File: config.mk
export PLATFORM = asap7
export DESIGN_NAME = perceptron_seq
export DESIGN_NICKNAME = d
export VERILOG_FILES = /design/src/rtl/perceptron_pkg.sv /design/src/rtl/perceptron_mac.sv /design/src/rtl/perceptron_seq.sv
export SDC_FILE = /design/constraint.sdc
export NUM_CORES = 1
export LEC_CHECK = 0
export BUFFER_PORTS_ARGS = -buffer_cell BUFx2_ASAP7_75t_R
export CAP_MARGIN = 10
export CORE_AREA = 1 1 24.6 19
export CORNER = TC
export DETAILED_ROUTE_END_ITERATION = 7
export DIE_AREA = 0 0 25.6 20
export GPL_TIMING_DRIVEN = 0
export SLEW_MARGIN = 30
export SYNTH_ARGS = -nofsm -noshare
export SYNTH_HDL_FRONTEND = slang
export SYNTH_SLANG_ARGS = --single-unit
File: constraint.sdc
# times in ps, capacitances in fF
create_clock -name clk_in -period 2480 [get_ports clk_in]
set_input_delay 248 -clock clk_in [delete_from_list [all_inputs] [get_ports clk_in]]
set_output_delay 248 -clock clk_in [all_outputs]
set_load 1 [all_outputs]
File: src/rtl/perceptron_pkg.sv
// perceptron_pkg: FSM states, accumulator sizing and saturation helpers.
// Define PERCEPTRON_LEARN_EN to add the UPDATE state for online learning.
package perceptron_pkg;

  typedef enum logic [1:0] {
    S_IDLE   = 2'd0,
    S_MAC    = 2'd1,
    S_DECIDE = 2'd2
`ifdef PERCEPTRON_LEARN_EN
    ,
    S_UPDATE = 2'd3
`endif
  } state_e;

  function automatic int acc_width(input int n, input int k);
    return 2 * n + $clog2(k) + 1;
  endfunction

  // Add two values and clamp into the signed range of a w-bit register.
  function automatic logic signed [63:0] sat_add(
    input logic signed [63:0] a,
    input logic signed [63:0] b,
    input int                 w
  );
    logic signed [63:0] s;
    logic signed [63:0] hi;
    logic signed [63:0] lo;
    s  = a + b;
    hi = (64'sd1 <<< (w - 1)) - 64'sd1;
    lo = -hi - 64'sd1;
    if (s > hi) return hi;
    if (s < lo) return lo;
    return s;
  endfunction

endpackage

File: src/rtl/perceptron_mac.sv
// perceptron_mac: signed accumulator, one x*w product per enabled cycle.
// clr preloads the bias; x is unsigned and zero-extended before multiply.
module perceptron_mac
  import perceptron_pkg::*;
#(
  parameter int N  = 8,
  parameter int AW = 19
) (
  input  logic                 clk,
  input  logic                 rst,
  input  logic                 clr,
  input  logic                 en,
  input  logic signed [AW-1:0] bias,
  input  logic        [N-1:0]  xi,
  input  logic signed [N-1:0]  wi,
  output logic signed [AW-1:0] acc
);

  logic signed [2*N:0] xe;
  logic signed [2*N:0] we;
  logic signed [2*N:0] prod;

  assign xe   = {{(N + 1){1'b0}}, xi};
  assign we   = {{(N + 1){wi[N-1]}}, wi};
  assign prod = xe * we;

  always_ff @(posedge clk) begin
    if (rst) begin
      acc <= '0;
    end else if (clr) begin
      acc <= bias;
    end else if (en) begin
      acc <= acc + {{(AW - 2*N - 1){prod[2*N]}}, prod};
    end
  end

endmodule

File: src/rtl/perceptron_seq.sv
// perceptron_seq: sequential perceptron, one MAC per cycle over K inputs.
// Optional online learning is compiled in with PERCEPTRON_LEARN_EN.
module perceptron_seq
  import perceptron_pkg::*;
#(
  parameter int N      = 8,
  parameter int K      = 4,
  parameter int THRESH = 320
) (
  input  logic                             clk_in,
  input  logic                             rst,
  input  logic                             in_valid,
  output logic                             in_ready,
  input  logic [K*N-1:0]                   x,
  input  logic                             target,
  input  logic                             w_load,
  input  logic [K*N-1:0]                   w_in,
  input  logic signed [acc_width(N,K)-1:0] b_in,
  output logic                             out_valid,
  output logic                             out,
  output logic signed [acc_width(N,K)-1:0] acc_out
);

  localparam int AW = acc_width(N, K);
  localparam int IW = $clog2(K);
  localparam logic signed [AW-1:0] TH   = AW'(THRESH);
  localparam logic [IW-1:0]        LAST = IW'(K - 1);

  state_e                state;
  logic [IW-1:0]         idx;
  logic [K*N-1:0]        x_r;
  logic signed [N-1:0]   w_r [K];
  logic signed [AW-1:0]  b_r;
  logic signed [AW-1:0]  acc;
  logic                  accept;
  logic                  mac_en;

  assign in_ready = (state == S_IDLE);
  assign accept   = in_ready && in_valid && !w_load;
  assign mac_en   = (state == S_MAC);

  perceptron_mac #(
    .N  (N),
    .AW (AW)
  ) u_mac (
    .clk  (clk_in),
    .rst  (rst),
    .clr  (accept),
    .en   (mac_en),
    .bias (b_r),
    .xi   (x_r[idx*N +: N]),
    .wi   (w_r[idx]),
    .acc  (acc)
  );

`ifdef PERCEPTRON_LEARN_EN
  logic                 tgt_r;
  logic signed [N-1:0]  w_upd [K];
  logic signed [AW-1:0] b_upd;

  // Move each weight toward the target by x_i, clamped to N bits.
  always_comb begin
    logic signed [63:0] wa;
    logic signed [63:0] dx;
    logic signed [63:0] ba;
    wa = '0;
    dx = '0;
    for (int i = 0; i < K; i++) begin
      wa = {{(64 - N){w_r[i][N-1]}}, w_r[i]};
      dx = {{(64 - N){1'b0}}, x_r[i*N +: N]};
      if (!tgt_r) dx = -dx;
      w_upd[i] = N'(sat_add(wa, dx, N));
    end
    ba    = {{(64 - AW){b_r[AW-1]}}, b_r};
    b_upd = AW'(sat_add(ba, tgt_r ? 64'sd1 : -64'sd1, AW));
  end
`else
  logic unused_target;
  assign unused_target = target;
`endif

  always_ff @(posedge clk_in) begin
    if (rst) begin
      state     <= S_IDLE;
      idx       <= '0;
      x_r       <= '0;
      b_r       <= '0;
      out_valid <= 1'b0;
      out       <= 1'b0;
      acc_out   <= '0;
      for (int i = 0; i < K; i++) w_r[i] <= '0;
`ifdef PERCEPTRON_LEARN_EN
      tgt_r     <= 1'b0;
`endif
    end else begin
      out_valid <= 1'b0;
      unique case (state)
        S_IDLE: begin
          if (w_load) begin
            for (int i = 0; i < K; i++) w_r[i] <= w_in[i*N +: N];
            b_r <= b_in;
          end else if (in_valid) begin
            x_r   <= x;
            idx   <= '0;
            state <= S_MAC;
`ifdef PERCEPTRON_LEARN_EN
            tgt_r <= target;
`endif
          end
        end
        S_MAC: begin
          idx <= idx + 1'b1;
          if (idx == LAST) state <= S_DECIDE;
        end
        S_DECIDE: begin
          out       <= (acc >= TH);
          acc_out   <= acc;
          out_valid <= 1'b1;
`ifdef PERCEPTRON_LEARN_EN
          state     <= S_UPDATE;
`else
          state     <= S_IDLE;
`endif
        end
`ifdef PERCEPTRON_LEARN_EN
        S_UPDATE: begin
          if (out != tgt_r) begin
            for (int i = 0; i < K; i++) w_r[i] <= w_upd[i];
            b_r <= b_upd;
          end
          state <= S_IDLE;
        end
`endif
        default: state <= S_IDLE;
      endcase
    end
  end

endmodule

==> run metrics, run 1 <==
Mapped Nets=about 1.1k; HP Class=flop to flop; Setup TNS=0 ps; Worst path most repeated cell=MAJx2; worst-skew pair later-pin latency=81 ps; Post-CTS Resized=0; Final Max Tran Viols=0; CTS tree=done; pwr dens=1490 nW/um^2; area delta synth->final=17.0%; GR Util All Layers=7.24%; total gr overflow=0; number of global-route vias before repair=8386; Fin Hold WS=between 60 and 70 ps; RSZ-0062 raised after global routing=no; YS warnings=1; cell count after synthesis=984; RD Place Congestion=0.568; clk sink count=129; crit path max fanout=10; Slew @ Worst Pin=155 ps; Synth async-reset ratio=0%; status=complete, no violations; drc violations=0; global-route wire length before repair=~4600 um; Die H=20 um; Synth Area per Inst=0.126 sq um; vias=9051; initial drt markers=196; CP Class=flop to flop; final setup fails=0; final worst setup slack=1449 ps; Final Hold Viols=0; Die Width=about 26 um; DR pass1 iterations=4; Buffers & Inverters on Critical Path=5; DR WL/cell=2.39 um; slowest stage delay, CP=between 70 and 80 ps; Design Power=0.216 mW; VDD IR max=between 0.6 and 0.7 mV; cts hold-fix bufs=0; fraction of layout cells with a size suffix above 1=44.8%; Setup Buffers After CTS=0; Root Buffer=BUFx8; final WL=between 3000 and 4000 um; Top FF cell, synth=DFFHQNx1; port bufs=108; Tmin final=just over 1000 ps; Starting Density=between 20% and 30%; WP data required=2552 ps; Leakage Power=142 nW; Worst path top cell family by delay=adder cells; Critical Path Start Type=flop; WP data arrival=~1100 ps; number of buffers created by CTS=17; Netlist cell types=44; dpl hpwl=2350 um; Worst-path clk slew=roughly 13 ps; pre-CTS WS=1457 ps; max-slew headroom at the worst pin=51.7%; number of vias per cell=7.21; Critical Path End Type=flop; Post-DRT Antenna Nets=0; clock buffer depth=2; fmax=970 MHz; Core Rows=66; largest net degree at the start of global routing=17; H-tree levels=4; NumNets Final=1237; post-synthesis instance area=124 sq um; maxcap violations=0; fin crit share=between 40% and 50%; core area=around 420 sq um; # IOs=110; n_diodes=0; DIE AREA=about 510 sq um; Post-DP Area=between 100 and 150 sq um; sequential fraction of the synthesis area=30.3%; Layout Skew=8.14 ps; flops & latches, synth=129; Design Area, Final=145 sq um; CP max stage cell=DFFHQNx1
## layout make-up
type	instances	area [sq um]
fill	1998	275
multi-input combinational	627	73.8
sequential	129	37.6
timing repair buffer	108	7.87
inverter	170	7.49
clock buffer	23	7.46
buffer	58	5.00
tap	132	3.85
clock inverter	9	1.90
## cells by family (layout without fill, tap and decap cells)
| family | count (synthesis) | in the layout | synth area share, % |
|---|---|---|---|
| compound gates | 254 | 254 | 24.5 |
| simple gates | 245 | 245 | 17.7 |
| buf+inv | 228 | 368 | 10.1 |
| flops | 129 | 129 | 30.3 |
| xor+xnor | 65 | 65 | 8.46 |
| fa+ha+maj | 63 | 63 | 8.92 |
## placed cells by master (no fill, tap or decap), types with 5 or more instances in the layout
master	count
INVx1	168
BUFx2	153
DFFHQNx1	129
NAND2x1	81
OA211x2	76
AND2x2	58
AO22x1	53
XNOR2x2	48
AO21x1	44
FAx1	38
OR2x2	35
NOR2x1	29
OA21x2	24
MAJx2	24
AND3x1	16
BUFx16f	16
OR3x1	15
XOR2x2	13
OA22x2	12
OAI22x1	9
AO32x1	7
OAI21x1	6
BUFx6f	6
AOI21x1	6
AO221x1	6
AO211x2	5
## state kept, by name (all words and copies together) (netlist names), named ones only
signal	flops
acc_out	19
b_r	19
idx	2
out	1
out_valid	1
state	2
u_mac.acc	19
w_r	32
x_r	32
## per-layer routing
metal / wire length [um] / GRT usage, % / up-vias / part of all wire [%]
M7: 0 / 0 / - / 0
M6: 0 / 0 / 0 / 0
M5: 90 / 1.97 / 0 / 3.0
M4: 274 / 2.24 / 92 / 9.1
M3: 1390 / 13.6 / 493 / 46
M2: 1250 / 17.6 / 5045 / 42
M1: - / - / 3421 / -
## synth_stat cells (6+ instances only)
master,instances,area [sq um]
XNOR2x2,48,7.70
DFFHQNx1,129,37.6
AND2x2,58,5.07
AOI21x1,6,0.700
AO32x1,7,0.816
AO22x1,53,6.95
MAJx2,24,3.15
OR3x1,15,1.31
NOR2x1,29,2.54
OAI22x1,9,1.31
INVx1,168,7.35
OA21x2,24,2.45
AO221x1,6,0.875
OA211x2,76,8.86
AND3x1,16,1.40
OR2x2,35,3.06
NAND2x1,81,7.09
AO21x1,44,3.85
FAx1,38,7.76
BUFx2,45,3.28
OAI21x1,6,0.700
BUFx6f,6,0.875
OA22x2,12,1.75
XOR2x2,13,2.08
## through the flow
step | util [%] | std cells
floorplan | - | 984
finish | 34.6 | 1256
global route | 34.6 | 1256
CTS | 34.6 | 1256
detailed placement | 32.3 | 1224
global placement | 32.3 | 1224
## power by group
part,internal (mW),leakage [nW],switching [mW]
clock network,0.0676,13.3,0.0348
registers,0.0667,28.8,0.00266
logic,0.0213,99.8,0.0230
## path summary, 6_finish.rpt
path | slack (ps) | depth (start not counted) | startpoint | endpoint
setup reg to reg | 1449 | 30 | idx[1] | u_mac.acc[17]
hold reg to reg | 64 | 2 | w_r[2][6] | w_r[2][6]
setup / recovery | 1449 | 30 | idx[1] | u_mac.acc[17]
hold / removal | 64 | 2 | w_r[2][6] | w_r[2][6]
## tightest hold or removal path, cell delays in order (launching register included)
cell	delay, ps
DFFHQNx1	47
INVx1	9
AO22x1	20
(Power assumes the default switching activity.)
==> run 2: changes to the inputs <==
- ABC_AREA: unset -> 1
- CORE_AREA: 1 1 24.6 19 -> 1 1 25 19.3
- DIE_AREA: 0 0 25.6 20 -> 0 0 26 20.3
- clock period: 2480 -> 950 ps (I/O delays scaled with it)
==> run 2 against run 1 <==
Die area is 3.1% higher; total power grew to 2.7 times the previous value; utilization hardly changed; combinational power grew to 3.2 times the previous value; critical path depth is 2 lower; sequential share of layout area is 0.82 points lower; sequential cell count stayed put; routed wire length is 6.2% lower.
==> run metrics, run 2 <==
WP data arrival=953 ps (was 1103 ps); # IOs=110 (unchanged); sequential fraction of the synthesis area=29.3% (was 30.3%); Die H=20.3 um (was 20 um); worst-skew pair later-pin latency=86 ps (was 81 ps); Synth Area per Inst=0.124 sq um (was 0.126 sq um); number of vias per cell=6.82 (was 7.21); clock buffer depth=2 (unchanged); Setup TNS=0 ps (unchanged); fin crit share=93.7% (was 41.6%); Root Buffer=BUFx8 (unchanged); cts hold-fix bufs=0 (unchanged); n_diodes=0 (unchanged); slowest stage delay, CP=81 ps (was 73 ps); YS warnings=1 (unchanged); leading post-synthesis cells by cell area=DFFHQNx1 (29%), INVx1 (6.3%), AO22x1 (6.2%), FAx1 (6.0%), NAND2x1 (5.4%) (was DFFHQNx1 (30%), OA211x2 (7.2%), FAx1 (6.3%), XNOR2x2 (6.2%), INVx1 (5.9%)); status=complete, no violations (unchanged); Starting Density=29.7% (was 29.5%); fmax=1120 MHz (was 970 MHz); GR Util All Layers=6.75% (was 7.24%); Slew @ Worst Pin=112 ps (was 155 ps); Design Area, Final=150 sq um (was 145 sq um); core area=433 sq um (was 420 sq um); final WL=2820 um (was 3000 um); Die Width=26 um (was 25.6 um); Cells on Worst Hold Path=2 (unchanged); Largest regs=w_r: 32 flops, x_r: 32 flops (unchanged); Mapped Nets=1163 (was 1110); Post-DP Area=140 sq um (was 136 sq um); max-slew headroom at the worst pin=65.1% (was 51.7%); dpl hpwl=2260 um (was 2350 um); DR pass1 iterations=4 (unchanged); cell count after synthesis=1037 (was 984); Leakage Power=145 nW (was 142 nW); Yosys top cell by area=DFFHQNx1 (unchanged); Netlist cell types=39 (was 44); clock share of power=45.8% (was 47.4%); Int Pwr=0.422 mW (was 0.156 mW); Post-DRT Antenna Nets=0 (unchanged); commonest non-fill, non-tap cell in the layout=INVx1 (unchanged); DR WL/cell=2.14 um (was 2.39 um); number of global-route vias before repair=8377 (was 8386); Critical Path End Type=flop (unchanged); hold wc startpoint=b_in[5] (was w_r[2][6]); crit path max fanout=10 (unchanged); Hold Path End=b_r[5] (was w_r[2][6]); setup slack, reg-to-reg=60 ps (was 1449 ps); pwr dens=3950 nW/um^2 (was 1490 nW/um^2); sequential power share=30.6% (was 32.1%); most common cell in the netlist=INVx1 (unchanged); list of most frequent post-synthesis cells=INVx1 (185), DFFHQNx1 (129), NAND2x1 (79), NOR2x1 (70), OA21x2 (65) (was INVx1 (168), DFFHQNx1 (129), NAND2x1 (81), OA211x2 (76), AND2x2 (58)); Worst-path clk slew=14 ps (was 13 ps); CP Class=flop to flop (unchanged); maxcap violations=0 (unchanged); FF-to-FF Start=idx[0] (was idx[1]); H-tree levels=4 (unchanged); commonest cells after routing, fill and taps aside=INVx1 (185), BUFx2 (142), DFFHQNx1 (129) (was INVx1 (168), BUFx2 (153), DFFHQNx1 (129)); HP Class=input port to flop (was flop to flop); Layout Skew=13.0 ps (was 8.14 ps); vias=8959 (was 9051); VDD IR max=1.59 mV (was 0.651 mV); CP max stage cell=DFFHQNx1 (unchanged); Critical Path Start Type=flop (unchanged); WP data required=1013 ps (was 2552 ps); post-synthesis instance area=128 sq um (was 124 sq um); Tmin final=890 ps (was 1031 ps); Final Hold Viols=0 (unchanged); switch share=28.5% (was 28.0%); drc violations=0 (unchanged); total gr overflow=0 (unchanged); clk sink count=129 (unchanged); Comb pwr share=23.7% (was 20.5%); fraction of layout cells with a size suffix above 1=37.6% (was 44.8%); global-route wire length before repair=4440 um (was 4590 um); final setup fails=0 (unchanged); RSZ-0062 raised after global routing=no (unchanged); largest net degree at the start of global routing=17 (unchanged); Psw=0.168 mW (was 0.0605 mW); port bufs=107 (was 108); RD Place Congestion=0.553 (was 0.568); CTS tree=done (unchanged); Final Max Tran Viols=0 (unchanged); Core Rows=67 (was 66); number of buffers created by CTS=17 (unchanged); cells on worst reg2reg path=28 (was 30); reg-to-reg endpoint=u_mac.acc[18] (was u_mac.acc[17]); area delta synth->final=16.6% (was 17.0%); Synth top area share=29.3% (was 30.3%); Top FF cell, synth=DFFHQNx1 (unchanged); DIE AREA=528 sq um (was 512 sq um); flops & latches, synth=129 (unchanged); Synth async-reset ratio=0% (unchanged); initial drt markers=134 (was 196); NumNets Final=1292 (was 1237)
## run 2: cell types whose count changed in the layout (fill, tap and decap cells not counted), moves of 31 or more
| cell | before | now |
|---|---|---|
| OAI21x1 | 6 | 47 |
| OA211x2 | 76 | 35 |
| NOR2x1 | 29 | 70 |
| OA21x2 | 24 | 65 |
| AOI21x1 | 6 | 37 |
| OR2x2 | 35 | 4 |
| XNOR2x2 | 48 | 4 |
## run 2: metrics by stage
stage               util [%]  std cells  setup WS [ps]  hold WS, ps  total power [mW]
floorplan                  -       1037           79.3         63.7             0.304
global placement        32.4       1278           20.4         65.6             0.323
detailed placement      32.4       1278           20.4         65.6             0.324
CTS                     34.5       1310           17.9         23.5             0.593
global route            34.6       1313           12.3         25.7             0.607
finish                  34.6       1313           59.5         28.4             0.591
## run 2: power by group through the flow
stage | sequential [mW] | clock (mW) | combinational (mW)
finish | 0.181 | 0.270 | 0.140
global route | 0.181 | 0.279 | 0.148
CTS | 0.181 | 0.273 | 0.139
detailed placement | 0.185 | 0 | 0.139
global placement | 0.185 | 0 | 0.138
floorplan | 0.184 | 0 | 0.120
## run 2: worst max path at each step
stage,from,to,slack [ps],cells after the start
after global routing,flop,u_mac.acc[18],12,31
after global placement,idx[0],u_mac.acc[16],20,29
after floorplan,idx[0],u_mac.acc[16],79,29
after CTS,idx[0],u_mac.acc[16],18,29
after detailed placement,idx[0],u_mac.acc[16],20,29
final,idx[0],u_mac.acc[18],60,28
## run 2: kinds of logic after synthesis
logic type / Yosys count / synth area share (%)
flip-flops: 129 / 29.3
adder cells (fa/ha/maj): 39 / 6.14
AND/OR/NAND/NOR: 274 / 20.3
XOR/XNOR: 52 / 6.59
AO/OA/AOI/OAI: 304 / 27.3
buffers and inverters: 239 / 10.4
## run 2: repair_timing
| action | CTS | global route |
|---|---|---|
| gates resized for setup | 0 | 1 |
| setup buffers | 0 | 3 |
| endpoints found under the hold margin | 0 | 0 |
| setup endpoints to repair | 0 | 6 |
## run 2: routing by layer
metal / vias up / global-route usage, % / wire (um) / share of wire (%)
M3: 378 / 11.8 / 1220 / 43
M5: 0 / 1.83 / 82 / 2.9
M1: 3521 / - / - / -
M2: 4987 / 17.4 / 1280 / 45
M4: 73 / 2.15 / 238 / 8.5
M7: - / 0 / 0 / 0
M6: 0 / 0 / 0 / 0
## run 2: cell type report
class / count / area, sq um
plain buffers: 46 / 4.56
clock buffers: 24 / 7.90
clock inverters: 8 / 1.40
fillers: 2053 / 283
inverters: 193 / 8.76
multi-input cells: 669 / 77.5
flip-flops and latches: 129 / 37.6
well taps: 134 / 3.91
repair buffers: 110 / 8.06
## run 2: critical path: cells and delay by family, from the launching register on
kind	cells	cell delay, ps
AO/OA/AOI/OAI	10	218
XOR/XNOR	2	99
adder cells (fa/ha/maj)	4	202
buffers and inverters	6	128
flip-flops	1	81
AND/OR/NAND/NOR	6	137
==> run 3: changes to the inputs <==
- CTS_BUF_LIST: unset -> BUFx2_ASAP7_75t_R
==> run 3 against run 2 <==
Die area unchanged; worst setup slack got worse by 6.2 ps; clock skew is 5.1 ps lower; routed wire length fell by 0.28%; via count increased by 0.44%; non-clock buffer count is the same; sequential share of layout area is 1.1 points higher; critical path type unchanged; critical endpoint unchanged.
==> run metrics, run 3 (same netlist as run 2, synthesis figures left out) <==
H-tree levels=4 (unchanged); Critical Path Start Type=flop (unchanged); commonest cells after routing, fill and taps aside=INVx1 (185), BUFx2 (159), DFFHQNx1 (128) (was INVx1 (185), BUFx2 (142), DFFHQNx1 (129)); slowest stage delay, CP=71 ps (was 81 ps); Worst path top cell family by delay=adder cells (was compound AO/OA/AOI/OAI gates); WP data arrival=971 ps (was 953 ps); initial drt markers=123 (was 134); VDD IR max=0.892 mV (was 1.59 mV); Starting Density=29.7% (unchanged); Post-DRT Antenna Nets=0 (unchanged); CP max stage cell=FAx1 (was DFFHQNx1); Die Width=26 um (unchanged); DR WL M4=240 um (was 238 um); area delta synth->final=11.9% (was 16.6%); cells on worst reg2reg path=31 (was 28); final setup fails=0 (unchanged); drc violations=0 (unchanged); port bufs=107 (unchanged); fin crit share=94.4% (was 93.7%); NumNets Final=1292 (unchanged); hold wc startpoint=b_in[5] (unchanged); RD Place Congestion=0.553 (unchanged); commonest non-fill, non-tap cell in the layout=INVx1 (unchanged); Reg area=37.6 sq um (about the same); number of buffers created by CTS=17 (unchanged); clock buffer depth=2 (unchanged); n_diodes=0 (unchanged); multi-input logic area=77.5 sq um (unchanged); reg-to-reg endpoint=u_mac.acc[18] (unchanged); cts hold-fix bufs=0 (unchanged); RSZ-0062 raised after global routing=no (unchanged); final worst setup slack=53.4 ps (was 59.5 ps); DRT M2 WL=1280 um (about the same); Worst-path clk slew=43 ps (was 14 ps); # IOs=110 (unchanged); Cells on Worst Hold Path=2 (unchanged); fraction of layout cells with a size suffix above 1=37.7% (was 37.6%); Setup TNS=0 ps (unchanged); largest net degree at the start of global routing=17 (unchanged); pre-CTS WS=20.4 ps (unchanged); vias=8998 (was 8959); Slew @ Worst Pin=112 ps (about the same); final WL=2810 um (was 2820 um); maxcap violations=0 (unchanged); WP data required=1025 ps (was 1013 ps); crit path max fanout=10 (unchanged); M3 WL=1210 um (was 1220 um); CP Class=flop to flop (unchanged); total gr overflow=0 (unchanged); Largest regs=w_r: 32 flops, x_r: 32 flops (unchanged); Fillers=2094 (was 2053); Final Hold Viols=0 (unchanged); DR pass1 iterations=4 (unchanged); Core Util, Final=33.2% (was 34.6%); Hold Path End=b_r[5] (unchanged); Critical Path End Type=flop (unchanged); Core Rows=67 (unchanged); Die H=20.3 um (unchanged); Buffers & Inverters on Critical Path=8 (was 6); Tmin final=897 ps (was 890 ps); Layout Skew=7.92 ps (was 13.0 ps); GR Util All Layers=6.69% (was 6.75%); number of global-route vias before repair=8331 (was 8377); pwr dens=2880 nW/um^2 (was 3950 nW/um^2); CTS tree=done (unchanged); DIE AREA=528 sq um (unchanged); max-slew headroom at the worst pin=64.9% (was 65.1%); clk sink count=129 (unchanged); global-route wire length before repair=4410 um (was 4440 um); status=complete, no violations (unchanged); HP Class=input port to flop (unchanged); DR WL/cell=2.14 um (about the same); Final Max Tran Viols=0 (unchanged); fmax=1120 MHz (about the same); core area=433 sq um (unchanged); Root Buffer=BUFx2 (was BUFx8); worst-skew pair later-pin latency=90 ps (was 86 ps); dpl hpwl=2260 um (unchanged); setup slack, reg-to-reg=53 ps (was 60 ps); number of vias per cell=6.85 (was 6.82); Leakage Power=134 nW (was 145 nW)
run 3: metrics by stage:
stage / hold slack [ps] / area, sq um / cells / total power [mW]
detailed placement: 65.6 / 140 / 1278 / 0.324
finish: 15.7 / 144 / 1313 / 0.414
floorplan: 63.7 / 128 / 1037 / 0.304
CTS: 9.57 / 143 / 1310 / 0.415
global placement: 65.6 / 140 / 1278 / 0.323
global route: 2.65 / 144 / 1313 / 0.430
run 3: metal layers:
layer  GRT usage, %  vias to the layer above  share of wire (%)
M7                0                        -                  0
M6                0                        0                  0
M5             1.58                        0                2.8
M4             2.39                       69                8.5
M3             11.6                      371                 43
M2             17.2                     5037                 45
M1                -                     3521                  -
run 3: layout make-up:
class,instances,share of cell area (%)
timing repair buffer,110,5.61
sequential,129,26.2
multi-input combinational,669,54.0
clock inverter,15,1.36
clock buffer,17,0.863
tap,134,2.72
buffer,46,3.18
inverter,193,6.10
run 3: timing repair:
item	CTS	global route
resized for setup	0	2
hold endpoints to repair	0	0
setup endpoints to repair	0	6
setup buffers	0	3
run 3: worst max-delay path by stage:
stage	from	to	cells after the start
floorplan	idx[0]	u_mac.acc[16]	29
global placement	idx[0]	u_mac.acc[16]	29
detailed placement	idx[0]	u_mac.acc[16]	29
CTS	idx[0]	u_mac.acc[16]	29
global route	flop	u_mac.acc[18]	31
finish	flop	u_mac.acc[18]	31
run 3: report_power, final:
group          total [mW]  leakage, nW  switching (mW)  internal, mW
combinational       0.140          102          0.0769        0.0628
clock              0.0963         2.69          0.0702        0.0260
sequential          0.178         28.8         0.00618         0.172
